### src/rtl/nn_pkg.sv
// Shared definitions for the neural-layer blocks.
//   BW_DEF / ACCW_DEF : default operand width and accumulator/bias width.
//   S_* / state_e     : 3-bit encoding of the layer sequencer FSM states.
//   sext_acc()        : widens an accumulator-width value by one sign bit so
//                       sum + bias can be formed without overflow.
package nn_pkg;

    localparam int BW_DEF   = 8;
    localparam int ACCW_DEF = 2 * BW_DEF + 2;

    localparam logic [2:0] S_IDLE  = 3'd0;
    localparam logic [2:0] S_ISSUE = 3'd1;
    localparam logic [2:0] S_WAIT  = 3'd2;
    localparam logic [2:0] S_ACT   = 3'd3;
    localparam logic [2:0] S_FIN   = 3'd4;

    typedef enum logic [2:0] {
        ST_IDLE  = S_IDLE,
        ST_ISSUE = S_ISSUE,
        ST_WAIT  = S_WAIT,
        ST_ACT   = S_ACT,
        ST_FIN   = S_FIN
    } state_e;

    // Sized for the package default accumulator width.
    function automatic logic signed [ACCW_DEF:0] sext_acc(input logic signed [ACCW_DEF-1:0] v);
        return {v[ACCW_DEF-1], v};
    endfunction

endpackage

### src/rtl/layer4_sched_if.sv
// Host-side bundle of the layer sequencer.
//   master : drives config writes (cfg_*, bias_*), start and x_in;
//            observes busy, done and y.
//   slave  : the sequencer side (direction-reversed).
// Handshake: start is a request sampled only while busy is low; the
// run it launches ends with a single-cycle done, in which y already
// carries the new result. There is no back-pressure on done.
interface layer4_sched_if
    import nn_pkg::*;
#(
    parameter int BW      = BW_DEF,
    parameter int NEURONS = 4
);
    localparam int NW   = $clog2(NEURONS);
    localparam int ACCW = 2 * BW + 2;

    logic                cfg_we;
    logic [NW+1:0]       cfg_addr;
    logic [BW-1:0]       cfg_wdata;
    logic                bias_we;
    logic [ACCW-1:0]     bias_wdata;
    logic                start;
    logic [4*BW-1:0]     x_in;
    logic                busy;
    logic                done;
    logic [NEURONS-1:0]  y;

    modport master (
        output cfg_we, cfg_addr, cfg_wdata, bias_we, bias_wdata, start, x_in,
        input  busy, done, y
    );

    modport slave (
        input  cfg_we, cfg_addr, cfg_wdata, bias_we, bias_wdata, start, x_in,
        output busy, done, y
    );

endinterface

### src/rtl/mac4.sv
// Four-tap signed dot-product unit with a fixed latency.
//   start_i : operands w_i/x_i are captured on this pulse.
//   done_o  : high for one cycle, LAT cycles after start_i was sampled;
//             sum_o is valid from then until the next start_i.
//   sum_o   : w0*x0 + w1*x1 + w2*x2 + w3*x3, 2*BW+2 bits signed.
module mac4 #(
    parameter int BW  = 8,
    parameter int LAT = 2
) (
    input  logic                   clk,
    input  logic                   rst,
    input  logic                   start_i,
    input  logic [4*BW-1:0]        w_i,
    input  logic [4*BW-1:0]        x_i,
    output logic                   done_o,
    output logic signed [2*BW+1:0] sum_o
);
    localparam int SW = 2 * BW + 2;
    localparam int CW = $clog2(LAT + 1);

    logic [2*BW-1:0] prod [4];
    logic [SW-1:0]   dot;
    logic [SW-1:0]   sum_q;
    logic [CW-1:0]   cnt_q;

    // Operands are sign-extended to 2*BW before multiplying so the low
    // 2*BW bits of the product are the exact signed product.
    always_comb begin
        dot = '0;
        for (int k = 0; k < 4; k++) begin
            prod[k] = {{BW{w_i[k*BW+BW-1]}}, w_i[k*BW +: BW]} *
                      {{BW{x_i[k*BW+BW-1]}}, x_i[k*BW +: BW]};
            dot = dot + {{2{prod[k][2*BW-1]}}, prod[k]};
        end
    end

    always_ff @(posedge clk) begin
        if (rst) begin
            sum_q <= '0;
            cnt_q <= '0;
        end else if (start_i) begin
            sum_q <= dot;
            cnt_q <= CW'(LAT);
        end else if (cnt_q != '0) begin
            cnt_q <= cnt_q - CW'(1);
        end
    end

    assign done_o = (cnt_q == CW'(1));
    assign sum_o  = sum_q;

endmodule

### src/rtl/layer4_sched.sv
// Evaluates a layer of NEURONS four-input threshold perceptrons on one
// shared mac4. Weights (NEURONS*4 x BW) and biases (NEURONS x ACCW) live
// in local register stores written through the cfg port while idle.
//   clk, rst    : clock, synchronous active-high reset (also resets mac4).
//   bus (slave) : config writes, start/x_in request, busy/done/y result.
//   dbg_state_o : current sequencer state.
// Per neuron: ISSUE (1) + WAIT (MAC_LAT) + ACT (1); FIN commits y.
module layer4_sched
    import nn_pkg::*;
#(
    parameter int BW      = BW_DEF,
    parameter int NEURONS = 4,
    parameter int MAC_LAT = 2
) (
    input  logic            clk,
    input  logic            rst,
    layer4_sched_if.slave   bus,
    output state_e          dbg_state_o
);
    localparam int NW   = $clog2(NEURONS);
    localparam int ACCW = 2 * BW + 2;

    state_e                 state_q, state_d;
    logic [NW-1:0]          n_q, n_d;
    logic [NEURONS-1:0]     shadow_q, shadow_d;
    logic [NEURONS-1:0]     y_q;
    logic [4*BW-1:0]        x_q;
    logic signed [ACCW-1:0] sum_q;
    logic signed [BW-1:0]   w_q [NEURONS*4];
    logic signed [ACCW-1:0] b_q [NEURONS];

    logic                   mac_start;
    logic                   mac_done;
    logic signed [ACCW-1:0] mac_sum;
    logic [4*BW-1:0]        mac_w;
    logic signed [ACCW:0]   act_sum;
    logic                   last_n;
    logic                   idle;

    assign idle   = (state_q == ST_IDLE);
    assign last_n = (n_q == NW'(NEURONS - 1));

    // Weights of the current neuron; n_q is stable through ISSUE/WAIT so
    // the mac operands do not move while a job is outstanding.
    always_comb begin
        mac_w = '0;
        for (int k = 0; k < 4; k++) begin
            mac_w[k*BW +: BW] = w_q[{n_q, 2'(k)}];
        end
    end

    // One guard bit: sum + bias cannot overflow, and zero counts as firing.
    assign act_sum = sext_acc(sum_q) + sext_acc(b_q[n_q]);

    always_comb begin
        state_d   = state_q;
        n_d       = n_q;
        shadow_d  = shadow_q;
        mac_start = 1'b0;
        case (state_q)
            ST_IDLE: begin
                if (bus.start) begin
                    n_d     = '0;
                    state_d = ST_ISSUE;
                end
            end
            ST_ISSUE: begin
                mac_start = 1'b1;
                state_d   = ST_WAIT;
            end
            ST_WAIT: begin
                if (mac_done) state_d = ST_ACT;
            end
            ST_ACT: begin
                shadow_d[n_q] = ~act_sum[ACCW];
                if (last_n) begin
                    state_d = ST_FIN;
                end else begin
                    n_d     = n_q + NW'(1);
                    state_d = ST_ISSUE;
                end
            end
            ST_FIN:  state_d = ST_IDLE;
            default: state_d = ST_IDLE;
        endcase
    end

    always_ff @(posedge clk) begin
        if (rst) begin
            state_q  <= ST_IDLE;
            n_q      <= '0;
            shadow_q <= '0;
            y_q      <= '0;
            x_q      <= '0;
            sum_q    <= '0;
            for (int i = 0; i < NEURONS * 4; i++) w_q[i] <= '0;
            for (int i = 0; i < NEURONS; i++)     b_q[i] <= '0;
        end else begin
            state_q  <= state_d;
            n_q      <= n_d;
            shadow_q <= shadow_d;
            if (idle && bus.start)                x_q <= bus.x_in;
            if (state_q == ST_WAIT && mac_done)   sum_q <= mac_sum;
            // y is committed on entry to FIN so it appears together with done.
            if (state_q == ST_ACT && last_n)      y_q <= shadow_d;
            if (idle && bus.cfg_we)               w_q[bus.cfg_addr] <= bus.cfg_wdata;
            if (idle && bus.bias_we)              b_q[bus.cfg_addr[NW+1:2]] <= bus.bias_wdata;
        end
    end

    mac4 #(
        .BW  (BW),
        .LAT (MAC_LAT)
    ) u_mac4 (
        .clk     (clk),
        .rst     (rst),
        .start_i (mac_start),
        .w_i     (mac_w),
        .x_i     (x_q),
        .done_o  (mac_done),
        .sum_o   (mac_sum)
    );

    assign bus.busy    = ~idle;
    assign bus.done    = (state_q == ST_FIN);
    assign bus.y       = y_q;
    assign dbg_state_o = state_q;

endmodule

### src/flat_wrapper.sv
// flat-port wrapper written by rule: the top's interface ports become plain ports
module layer4_sched_flat import nn_pkg::*;
#(
    parameter int BW      = BW_DEF,
    parameter int NEURONS = 4,
    parameter int MAC_LAT = 2
)
  (clk, rst, dbg_state_o, bus_cfg_we, bus_cfg_addr, bus_cfg_wdata, bus_bias_we, bus_bias_wdata, bus_start, bus_x_in, bus_busy, bus_done, bus_y);
  layer4_sched_if #(.BW(BW), .NEURONS(NEURONS)) bus_i ();
  input  logic clk;
  input  logic rst;
  output state_e dbg_state_o;
  input wire logic [$bits(bus_i.cfg_we)-1:0] bus_cfg_we;
  input wire logic [$bits(bus_i.cfg_addr)-1:0] bus_cfg_addr;
  input wire logic [$bits(bus_i.cfg_wdata)-1:0] bus_cfg_wdata;
  input wire logic [$bits(bus_i.bias_we)-1:0] bus_bias_we;
  input wire logic [$bits(bus_i.bias_wdata)-1:0] bus_bias_wdata;
  input wire logic [$bits(bus_i.start)-1:0] bus_start;
  input wire logic [$bits(bus_i.x_in)-1:0] bus_x_in;
  output wire logic [$bits(bus_i.busy)-1:0] bus_busy;
  output wire logic [$bits(bus_i.done)-1:0] bus_done;
  output wire logic [$bits(bus_i.y)-1:0] bus_y;
  assign bus_i.cfg_we = bus_cfg_we;
  assign bus_i.cfg_addr = bus_cfg_addr;
  assign bus_i.cfg_wdata = bus_cfg_wdata;
  assign bus_i.bias_we = bus_bias_we;
  assign bus_i.bias_wdata = bus_bias_wdata;
  assign bus_i.start = bus_start;
  assign bus_i.x_in = bus_x_in;
  assign bus_busy = bus_i.busy;
  assign bus_done = bus_i.done;
  assign bus_y = bus_i.y;
  layer4_sched #(.BW(BW), .NEURONS(NEURONS), .MAC_LAT(MAC_LAT)) u_core (.clk(clk), .rst(rst), .bus(bus_i), .dbg_state_o(dbg_state_o));
endmodule
### config.mk
export PLATFORM = ihp-sg13g2
export DESIGN_NAME = layer4_sched_flat
export DESIGN_NICKNAME = d
export VERILOG_FILES = /design/src/rtl/nn_pkg.sv /design/src/rtl/layer4_sched_if.sv /design/src/rtl/mac4.sv /design/src/rtl/layer4_sched.sv /design/src/flat_wrapper.sv
export SDC_FILE = /design/constraint.sdc
export NUM_CORES = 1
export LEC_CHECK = 0
export BUFFER_PORTS_ARGS = -buffer_cell sg13g2_buf_2
export CORE_ASPECT_RATIO = 1.25
export CORE_UTILIZATION = 55
export DETAILED_ROUTE_END_ITERATION = 8
export GPL_TIMING_DRIVEN = 0
export PLACE_DENSITY = 0.72
export SYNTH_ARGS = -nofsm -noshare
export SYNTH_HDL_FRONTEND = slang
export SYNTH_SLANG_ARGS = --single-unit
### constraint.sdc
create_clock -name clk -period 6.52 [get_ports clk]
set_input_delay 0.978 -clock clk [delete_from_list [all_inputs] [get_ports clk]]
set_output_delay 0.978 -clock clk [all_outputs]
set_load 0.01 [all_outputs]
==> metrics.cfg, run 1 <==
[global_routing]
grt_pass1_wl_um = 211000
grt_start_max_net_pins = 9
globalRoute.totalOverflow = 0
gr-usage-all-layers = 0.139
grt_pass1_vias = 30751
antenna_found_initial = 0

[die]
taps = 0
rows = 94
initial_core_util = 0.559
die-area_mm2 = 0.128
num_io_pins = 76
die_h_um = 395
core_area_mm2 = 0.102
die_w_um = 323

[worst_setup_path]
required_ns = 6.66
cp-end-kind = flip-flop
crit_path_start_kind = flip-flop
slowest_stage = mux4_1
r2r-end = u_core.u_mac4.sum_o[5]
rr_worst_depth = 61
regToRegSetupSlack_ns = 0.33
crit_arrival_ns = 6.32
critPathKind = reg2reg
worstPathMaxFanout = 8
path_common_cell = buf_1
max_stage_delay_ns = 0.30

[cts]
cts_max_path_buffers = 3
root_buffer = buf_16
cts_buffers = 45
htreeDepth = 3
clk_pin_slew_ns = 0.02
cts.sinks = 284
clk_latency_ns = 0.28
cts_tree = built
hold_buffers = 0

[power_and_ir_drop]
power_leakage_nw = 2610
vdd_drop_max_v = 0.00200
powerDensity_mw_per_mm2 = 77.3

[drt]
postRouteAntennaNets = 0
routedWlPerCell_um = 26.5
num_vias = 32926
wl_metal3_um = 55600
dr.pass1.iters = 5
vias_per_cell = 6.24
wl_metal2_um = 72000
drt_first_iter_violations = 2317
drc_errors = 0
wl_um = 140000
route.metal4.wl_um = 11700

[synthesis]
synth_top_area_frac = 0.244
postSynthCellCount = 4565
ys_types = 38
syn_area_per_cell_um2 = 12.5
yosys.area.top_type = dfrbpq_1
ys_top_cells_by_area = dfrbpq_1 24%, xnor2_1 11%, nand2_1 9.1%
syn-cell-area_mm2 = 0.0571
ys_seq_area_frac = 0.244
ys.flop_type = dfrbpq_1
ys_ff_latch = 284
yosys_warnings = 1

[hold_path]
min_path_cells = 1
hold_end = u_core.u_mac4.cnt_q[0]
min-delay-start = u_core.u_mac4.cnt_q[0]
worstHoldPathType = reg2reg

[sta]
max_slew.worst_pin.slew_ns = 0.742
max_freq_ghz = 0.162
finalCriticalPeriod_ns = 6.19
report.final.slew_viol_count = 0
skew_ns = 0.0153
fin_crit_sh = 0.949
relSlewSlack = 0.704
holdWs_ns = 0.284
rsz0062_at_grt = true
setup_viol = 0
hold_viol = 0
drv_fanout = 0

[finish]
antenna_cells = 0
final_layout_size_suffix_gt1_frac = 0.0499
stdcell_count = 5273
nets = 5337
layout-area-overhead-vs-synth_pct = 13.1

[flow_run]
cap_violations = 0

[run_status]
status = finished clean

[placed_design]
port_buffers = 63
place_inst = 5121
gp_congestion = 0.490
dp_hpwl_um = 114000

## layout by cell type (no fill, tap or decap), types with 36 or more instances in the layout
cell type,count
nor2_1,302
a21o_1,108
nand2b_1,217
mux2_1,111
and2_1,112
nand3b_1,36
buf_16,52
nand2_1,708
inv_1,123
a22oi_1,110
dfrbpq_1,284
buf_2,151
buf_1,711
a221oi_1,67
o21ai_1,440
nor3_1,59
mux4_1,51
nor2b_1,123
a21oi_1,292
nand3_1,93
xor2_1,149
tiehi,284
or2_1,64
xnor2_1,437
## cell type report
type	count	area (µm²)
multi-input combinational	3632	38400
fill	5692	37500
sequential	284	13900
buffer	520	4210
timing repair buffer	378	3100
clock buffer	49	2220
tie	284	2060
inverter	125	684
clock inverter	1	10.9
## timing repair
action                                 4_1_cts  5_1_grt
setup endpoints to repair                   11        6
setup buffers                               61       45
endpoints found under the hold margin        0        0
gates resized for setup                     29       45
gates cloned                                 0        0
pin swaps                                   22       37
## worst max-delay path: cells and delay by family (launching register included)
family	cells	cell delay, ns
mux	1	0.30
flops	1	0.19
buf+inv	46	3.57
xor+xnor	7	1.07
simple gates	2	0.26
compound gates	5	0.61
## per-stage QoR
stage	util	setup WS, ns	area (µm²)	power, mW	setup TNS, ns
after floorplan	-	1.85	59200	3.07	0
after global placement	0.585	0.412	59800	3.28	0
after detailed placement	0.600	-1.54	61300	3.32	-10.41
after CTS	0.627	0.0304	64100	4.98	0
after global routing	0.633	-0.0256	64600	5.14	-0.0256
final	0.633	0.334	64600	5.00	0
## synthesized netlist by cell type (26+ instances only)
cell type / n
nand4_1: 34
nand3b_1: 36
a21o_1: 108
and4_1: 26
or2_1: 64
xnor2_1: 437
dfrbpq_1: 284
a221oi_1: 67
a22oi_1: 110
xor2_1: 149
and2_1: 112
buf_1: 443
mux2_1: 111
buf_2: 60
mux4_1: 51
nand2b_1: 217
nor2_1: 303
a21oi_1: 295
nand2_1: 714
o21ai_1: 440
nor3_1: 62
nand3_1: 93
nor2b_1: 123
inv_1: 125
## worst max-delay path by stage
stage / slack, ns / cells past startpoint / startpoint / to
after global routing: -0.03 / 61 / flip-flop / u_core.u_mac4.sum_o[5]
after detailed placement: -1.54 / 43 / flip-flop / u_core.u_mac4.sum_o[16]
after CTS: 0.03 / 42 / flip-flop / u_core.u_mac4.sum_o[16]
final: 0.33 / 61 / flip-flop / u_core.u_mac4.sum_o[5]
after global placement: 0.41 / 35 / flip-flop / u_core.u_mac4.sum_o[16]
after floorplan: 1.85 / 35 / flip-flop / u_core.u_mac4.sum_o[16]
## cell families (layout without fill, tap and decap cells)
| group | count (synthesis) | count (layout) | share of synthesized area |
|---|---|---|---|
| simple gates | 1860 | 1860 | 0.273 |
| compound gates | 1023 | 1023 | 0.179 |
| buf+inv | 648 | 1073 | 0.0852 |
| xor+xnor | 586 | 586 | 0.149 |
| flops | 284 | 284 | 0.244 |
| mux | 163 | 163 | 0.0696 |
| other cells | 1 | 284 | 0.000127 |
## state kept, by name (all words and copies together) (netlist names), named ones only
signal,flops
u_core.w_q,128
u_core.b_q,72
u_core.x_q,32
u_core.sum_q,18
u_core.u_mac4.sum_o,18
u_core.bus.y,4
u_core.dbg_state_o,3
u_core.shadow_q,3
u_core.n_q,2
u_core.u_mac4.cnt_q,2
## per-layer routing
metal	global-route usage	vias to the layer above	share of wire
Metal2	0.357	14941	0.52
Metal4	0.0146	35	0.084
Metal1	-	16576	-
Metal5	0	-	0.0015
Metal3	0.202	1374	0.40
## report_power, final
group          switching [mW]  internal [mW]
Clock                   0.563           1.09
Combinational           0.543          0.349
Sequential             0.0162           2.43
Power figures use the tool's default switching activity.
==> inputs of run 2 (changes only) <==
--- a/config.mk
+++ b/config.mk
@@ -5,12 +5,13 @@
 export SDC_FILE = /design/constraint.sdc
 export NUM_CORES = 1
 export LEC_CHECK = 0
+export ABC_AREA = 1
 export BUFFER_PORTS_ARGS = -buffer_cell sg13g2_buf_2
 export CORE_ASPECT_RATIO = 1.25
 export CORE_UTILIZATION = 55
 export DETAILED_ROUTE_END_ITERATION = 8
 export GPL_TIMING_DRIVEN = 0
-export PLACE_DENSITY = 0.72
+export PLACE_DENSITY = 0.73
 export SYNTH_ARGS = -nofsm -noshare
 export SYNTH_HDL_FRONTEND = slang
 export SYNTH_SLANG_ARGS = --single-unit
==> run 2 against run 1 <==
Die area decreased by 18%. Worst hold slack lost 0.0037 ns. Power grew 5.2%. Synthesized cell count is 19% lower. Non-clock buffer count is 530 lower. Via count fell by 26%. Clock skew down 0.0039 ns. Sequential share of layout area up 5.3 points. Count of clock-buffer cells in the layout unchanged. Combinational power is 26% higher. Critical path type unchanged. Critical endpoint is now u_core.u_mac4.sum_o[17].
==> metrics.cfg, run 2 <==
[global_routing]
grt_use_metal4 = 0.00839  ; was 0.0146
grt_util_metal3 = 0.189  ; was 0.202
grt_use_metal2 = 0.317  ; was 0.357
globalRoute.totalOverflow = 0  ; unchanged
grt_start_max_net_pins = 9  ; unchanged
grt_pass1_wl_um = 154000  ; was 211000 µm
grt_pass1_vias = 23098  ; was 30751
antenna_found_initial = 1  ; was 0
busiest_layer = Metal2  ; unchanged
gr-usage-all-layers = 0.125  ; was 0.139

[sta]
hold_viol = 0  ; unchanged
setup_viol = 0  ; unchanged
finalCriticalPeriod_ns = 5.95  ; was 6.19 ns
drv_fanout = 0  ; unchanged
rsz0062_at_grt = false  ; was true
max_slew.worst_pin.slew_ns = 0.560  ; was 0.742 ns
max_freq_ghz = 0.168  ; was 0.162 GHz
skew_ns = 0.0114  ; was 0.0153 ns
fin_crit_sh = 0.913  ; was 0.949
report.final.slew_viol_count = 0  ; unchanged
timing.setup.tns_ns = 0  ; unchanged
relSlewSlack = 0.777  ; was 0.704

[worst_setup_path]
required_ns = 6.67  ; was 6.66 ns
cp-end-kind = flip-flop  ; unchanged
critPathTopFamily = XOR/XNOR gates  ; was buffers and inverters
crit_path_start_kind = flip-flop  ; unchanged
slowest_stage = dfrbpq_1  ; was mux4_1
crit_arrival_ns = 6.11  ; was 6.32 ns
worstPathMaxFanout = 8  ; unchanged
worstPathBufferInverterCount = 16  ; was 46
path_common_cell = buf_2  ; was buf_1
critPathKind = reg2reg  ; unchanged
max_stage_delay_ns = 0.21  ; was 0.30 ns

[drt]
vias_per_cell = 5.76  ; was 6.24
drc_errors = 0  ; unchanged
wl_um = 102000  ; was 140000 µm
drt_first_iter_violations = 1682  ; was 2317
routedWlPerCell_um = 24.2  ; was 26.5 µm
postRouteAntennaNets = 0  ; unchanged
dr.pass1.iters = 5  ; unchanged
num_vias = 24271  ; was 32926

[cts]
root_buffer = buf_16  ; unchanged
cts_tree = built  ; unchanged
clk_latency_ns = 0.27  ; was 0.28 ns
htreeDepth = 3  ; unchanged
cts_buffers = 45  ; unchanged
hold_buffers = 0  ; unchanged
cts_max_path_buffers = 3  ; unchanged
clk_pin_slew_ns = 0.03  ; was 0.02 ns
cts.sinks = 284  ; unchanged

[die]
num_io_pins = 76  ; unchanged
die-area_mm2 = 0.105  ; was 0.128 mm²
core_area_mm2 = 0.0830  ; was 0.102 mm²
rows = 85  ; was 94
die_h_um = 359  ; was 395 µm
initial_core_util = 0.555  ; was 0.559
taps = 0  ; unchanged
die_w_um = 294  ; was 323 µm

[power_and_ir_drop]
switchingPower_mw = 1.27  ; was 1.12 mW
powerDensity_mw_per_mm2 = 101  ; was 77.3 mW/mm²
p_sw_frac = 0.241  ; was 0.224
power_frac_comb = 0.213  ; was 0.178
p_int_mw = 3.99  ; was 3.87 mW
clkPwrFrac = 0.314  ; was 0.332
vdd_drop_max_v = 0.00334  ; was 0.00200 V
pwr-share-seq = 0.473  ; was 0.490
power_leakage_nw = 2150  ; was 2610 nW

[synthesis]
syn-cell-area_mm2 = 0.0461  ; was 0.0571 mm²
synth_most_common_cell = nand2_1  ; unchanged
postSynthCellCount = 3686  ; was 4565
ys_seq_area_frac = 0.302  ; was 0.244
ys_ff_latch = 284  ; unchanged
ys_types = 38  ; unchanged
yosys.area.top_type = dfrbpq_1  ; unchanged
synth_top_area_frac = 0.302  ; was 0.244
yosys_warnings = 1  ; unchanged
syn_area_per_cell_um2 = 12.5  ; about the same
ys.flop_type = dfrbpq_1  ; unchanged
synthTopCellsByCount = 545 x nand2_1, 400 x o21ai_1, 370 x inv_1, 351 x nor2_1, 331 x a21oi_1  ; was 714 x nand2_1, 443 x buf_1, 440 x o21ai_1, 437 x xnor2_1, 303 x nor2_1
ys_top_cells_by_area = dfrbpq_1 30%, xor2_1 9.6%, xnor2_1 9.4%  ; was dfrbpq_1 24%, xnor2_1 11%, nand2_1 9.1%

[finish]
final_cell_mix = 544 x nand2_1, 400 x o21ai_1, 370 x inv_1  ; was 711 x buf_1, 708 x nand2_1, 440 x o21ai_1
layout_commonest_cell = nand2_1  ; was buf_1
antenna_cells = 0  ; unchanged
fin_util = 0.626  ; was 0.633
largest_reg_flops = 128  ; unchanged
layout-area-overhead-vs-synth_pct = 12.8  ; was 13.1%
reg_top3 = u_core.w_q x128, u_core.b_q x72, u_core.x_q x32  ; unchanged
largest_register = u_core.w_q  ; unchanged
final_layout_size_suffix_gt1_frac = 0.0719  ; was 0.0499
nets = 4281  ; was 5337

[hold_path]
worstHoldPathType = reg2reg  ; unchanged

[placed_design]
dp_hpwl_um = 84600  ; was 114000 µm
port_buffers = 72  ; was 63
gp_congestion = 0.485  ; was 0.490

[run_status]
status = finished clean  ; unchanged

[flow_run]
cap_violations = 0  ; unchanged

[run 2: changes by cell type in the layout (fill, tap and decap cells not counted), sizes merged, moves of 58 or more]
cell	before	now
inv	126	380
nor2	303	365
nand3	93	151
buf	947	417
a221oi	67	0
xor2	149	304
mux2	112	3
nand2	716	629
xnor2	437	297
a22oi	110	39
nand2b	217	57
or2	64	5
[run 2: final cells by class]
type / count / area (µm²)
Fill cell: 4642 / 31000
Multi-Input combinational cell: 2852 / 28200
Sequential cell: 284 / 13900
Clock buffer: 49 / 2220
Inverter: 379 / 2110
Tie cell: 284 / 2060
Buffer: 170 / 1870
Timing Repair Buffer: 198 / 1590
Clock inverter: 1 / 10.9
[run 2: worst paths after layout]
| path | cells after the start | start | slack [ns] | end |
|---|---|---|---|---|
| setup / recovery | 48 | flip-flop | 0.57 | u_core.u_mac4.sum_o[17] |
| hold / removal | 1 | u_core.u_mac4.cnt_q[0] | 0.28 | u_core.u_mac4.cnt_q[0] |
| setup reg to reg | 48 | flip-flop | 0.57 | u_core.u_mac4.sum_o[17] |
| hold reg to reg | 1 | u_core.u_mac4.cnt_q[0] | 0.28 | u_core.u_mac4.cnt_q[0] |
[run 2: kinds of logic after synthesis]
logic type      Yosys count  share of synthesized area
buf+inv                 549                     0.0861
flops                   284                      0.302
simple gates           1408                      0.248
other cells               1                   0.000158
compound gates          840                      0.173
mux                       3                    0.00118
xor+xnor                601                      0.189
[run 2: worst reg2reg max path, delay by kind of cell, from the launching register on]
kind,cells,stage delay (ns)
xor+xnor,12,1.98
simple gates,13,1.01
flops,1,0.21
compound gates,7,0.63
buf+inv,16,1.95
[run 2: per-layer routing]
metal	wire, µm	part of all wire
Metal3	41600	0.41
Metal5	82	0.00081
Metal4	7240	0.071
Metal2	52900	0.52
[run 2: timing repair]
action,in CTS,in global routing
pin swaps,1,5
setup endpoints to repair,7,8
hold endpoints to repair,0,0
setup buffers,0,4
resized for setup,4,10
[run 2: power by group through the flow]
stage	clock network [mW]	logic, mW	registers (mW)
after global routing	1.72	1.24	2.49
after CTS	1.66	1.12	2.49
after detailed placement	0	1.11	2.51
after floorplan	0	0.849	2.50
after global placement	0	1.06	2.50
final	1.65	1.12	2.49
[run 2: metrics by stage]
stage | cells | instance area [µm²] | total power [mW] | worst slack, ns | hold WS [ns]
3_3_place_gp | 4041 | 48800 | 3.57 | 1.34 | 0.268
2_1_floorplan | 3969 | 48100 | 3.35 | 2.25 | 0.249
6_report | 4217 | 51900 | 5.26 | 0.570 | 0.280
4_1_cts | 4213 | 51900 | 5.26 | 0.0712 | 0.282
5_1_grt | 4217 | 51900 | 5.46 | 0.0504 | 0.300
3_5_place_dp | 4163 | 49600 | 3.62 | -0.367 | 0.273
==> inputs of run 3 (changes only) <==
--- a/config.mk
+++ b/config.mk
@@ -10,8 +10,8 @@
 export CORE_ASPECT_RATIO = 1.25
 export CORE_UTILIZATION = 55
 export DETAILED_ROUTE_END_ITERATION = 8
-export GPL_TIMING_DRIVEN = 0
 export PLACE_DENSITY = 0.73
+export RECOVER_POWER = 25
 export SYNTH_ARGS = -nofsm -noshare
 export SYNTH_HDL_FRONTEND = slang
 export SYNTH_SLANG_ARGS = --single-unit
==> run 3 against run 2 <==
Via count down 5.2%. Critical path depth is 7 lower. Critical endpoint is now u_core.u_mac4.sum_o[16]. Global-route usage fell by 1.6 points. Critical path type unchanged.
==> metrics.cfg, run 3 (synthesis gave the netlist of run 2 again) <==
[run_status]
status = finished clean  ; unchanged

[drt]
wl_um = 89300  ; was 102000 µm
route.metal4.wl_um = 4630  ; was 7240 µm
drt_first_iter_violations = 1347  ; was 1682
wl_metal3_um = 36200  ; was 41600 µm
postRouteAntennaNets = 0  ; unchanged
drc_errors = 0  ; unchanged
dr.pass1.iters = 5  ; unchanged
routedWlPerCell_um = 21.9  ; was 24.2 µm
vias_per_cell = 5.64  ; was 5.76
num_vias = 23021  ; was 24271
wl_metal2_um = 48400  ; was 52900 µm

[finish]
antenna_cells = 0  ; unchanged
largest_register = u_core.w_q  ; unchanged
largest_reg_flops = 128  ; unchanged
final_layout_size_suffix_gt1_frac = 0.0586  ; was 0.0719
stdcell_count = 4079  ; was 4217
layout_commonest_cell = nand2_1  ; unchanged
nets = 4143  ; was 4281
layout-area-overhead-vs-synth_pct = 9.15  ; was 12.8%
final_cell_mix = 545 x nand2_1, 400 x o21ai_1, 370 x inv_1  ; was 544 x nand2_1, 400 x o21ai_1, 370 x inv_1
reg_top3 = u_core.w_q x128, u_core.b_q x72, u_core.x_q x32  ; unchanged
postLayoutCellArea_mm2 = 0.0503  ; was 0.0519 mm²
fin_util = 0.606  ; was 0.626

[power_and_ir_drop]
power_leakage_nw = 2230  ; was 2150 nW
vdd_drop_max_v = 0.00359  ; was 0.00334 V
powerDensity_mw_per_mm2 = 103  ; was 101 mW/mm²

[die]
taps = 0  ; unchanged
num_io_pins = 76  ; unchanged
die_w_um = 294  ; unchanged
die-area_mm2 = 0.105  ; unchanged
rows = 85  ; unchanged
die_h_um = 359  ; unchanged
core_area_mm2 = 0.0830  ; unchanged
initial_core_util = 0.555  ; unchanged

[cts]
cts_tree = built  ; unchanged
cts_buffers = 45  ; unchanged
clk_pin_slew_ns = 0.03  ; about the same
cts.sinks = 284  ; unchanged
root_buffer = buf_16  ; unchanged
cts_setup_buffers = 0  ; unchanged
clk_latency_ns = 0.27  ; about the same
cts_max_path_buffers = 3  ; unchanged
cts_resized = 0  ; was 4
hold_buffers = 0  ; unchanged
htreeDepth = 3  ; unchanged

[worst_setup_path]
crit_arrival_ns = 5.65  ; was 6.11 ns
critPathTopFamily = XOR/XNOR gates  ; unchanged
crit_path_start_kind = flip-flop  ; unchanged
critPathKind = reg2reg  ; unchanged
slowest_stage = dfrbpq_1  ; unchanged
worstPathBufferInverterCount = 9  ; was 16
path_common_cell = nand2_2  ; was buf_2
worstPathMaxFanout = 8  ; unchanged
cp-end-kind = flip-flop  ; unchanged
required_ns = 6.67  ; about the same
max_stage_delay_ns = 0.28  ; was 0.21 ns

[flow_run]
cap_violations = 0  ; unchanged

[global_routing]
grt_start_max_net_pins = 9  ; unchanged
gr-usage-all-layers = 0.110  ; was 0.125
grt_pass1_wl_um = 138000  ; was 154000 µm
globalRoute.totalOverflow = 0  ; unchanged
antenna_found_initial = 2  ; was 1
grt_pass1_vias = 21790  ; was 23098

[sta]
timing.setup.tns_ns = 0  ; unchanged
relSlewSlack = 0.807  ; was 0.777
max_slew.worst_pin.slew_ns = 0.485  ; was 0.560 ns
report.final.slew_viol_count = 0  ; unchanged
fin_crit_sh = 0.844  ; was 0.913
drv_fanout = 0  ; unchanged
max_freq_ghz = 0.182  ; was 0.168 GHz
hold_viol = 0  ; unchanged
setup_viol = 0  ; unchanged
skew_ns = 0.00511  ; was 0.0114 ns
rsz0062_at_grt = false  ; unchanged
finalCriticalPeriod_ns = 5.50  ; was 5.95 ns

[placed_design]
gp_congestion = 0.502  ; was 0.485
dp_hpwl_um = 73200  ; was 84600 µm
place_inst = 4029  ; was 4163
port_buffers = 75  ; was 72
placed_area_mm2 = 0.0481  ; was 0.0496 mm²

[hold_path]
worstHoldPathType = reg2reg  ; unchanged

## run 3: final timing paths
kind | from | to | slack (ns) | cells past startpoint
hold / removal | u_core.u_mac4.cnt_q[0] | u_core.u_mac4.cnt_q[0] | 0.28 | 1
setup reg to reg | flip-flop | u_core.u_mac4.sum_o[16] | 1.02 | 41
hold reg to reg | u_core.u_mac4.cnt_q[0] | u_core.u_mac4.cnt_q[0] | 0.28 | 1
setup / recovery | flip-flop | u_core.u_mac4.sum_o[16] | 1.02 | 41
## run 3: layer usage
metal	GRT usage	share of wire
Metal4	0.00601	0.052
Metal2	0.281	0.54
Metal5	0	0.00036
Metal3	0.164	0.41
## run 3: area by class of cell
class | count | area [µm²]
fillers | 4757 | 32700
repair buffers | 230 | 1790
flip-flops and latches | 284 | 13900
clock inverters | 1 | 10.9
inverters | 379 | 2110
clock buffers | 49 | 2220
multi-input cells | 2852 | 28200
tie cells | 284 | 2060
## run 3: through the flow
stage,hold slack [ns],power (mW),setup slack (ns)
after floorplan,0.249,3.35,2.25
after CTS,0.279,5.17,1.04
after detailed placement,0.272,3.54,1.09
after global placement,0.269,3.52,1.19
after global routing,0.291,5.36,0.481
final,0.281,5.16,1.02
## run 3: power breakdown
group          switching, mW  total (mW)  internal (mW)
clock                  0.545        1.64           1.09
combinational          0.627        1.03          0.402
sequential            0.0311        2.49           2.46
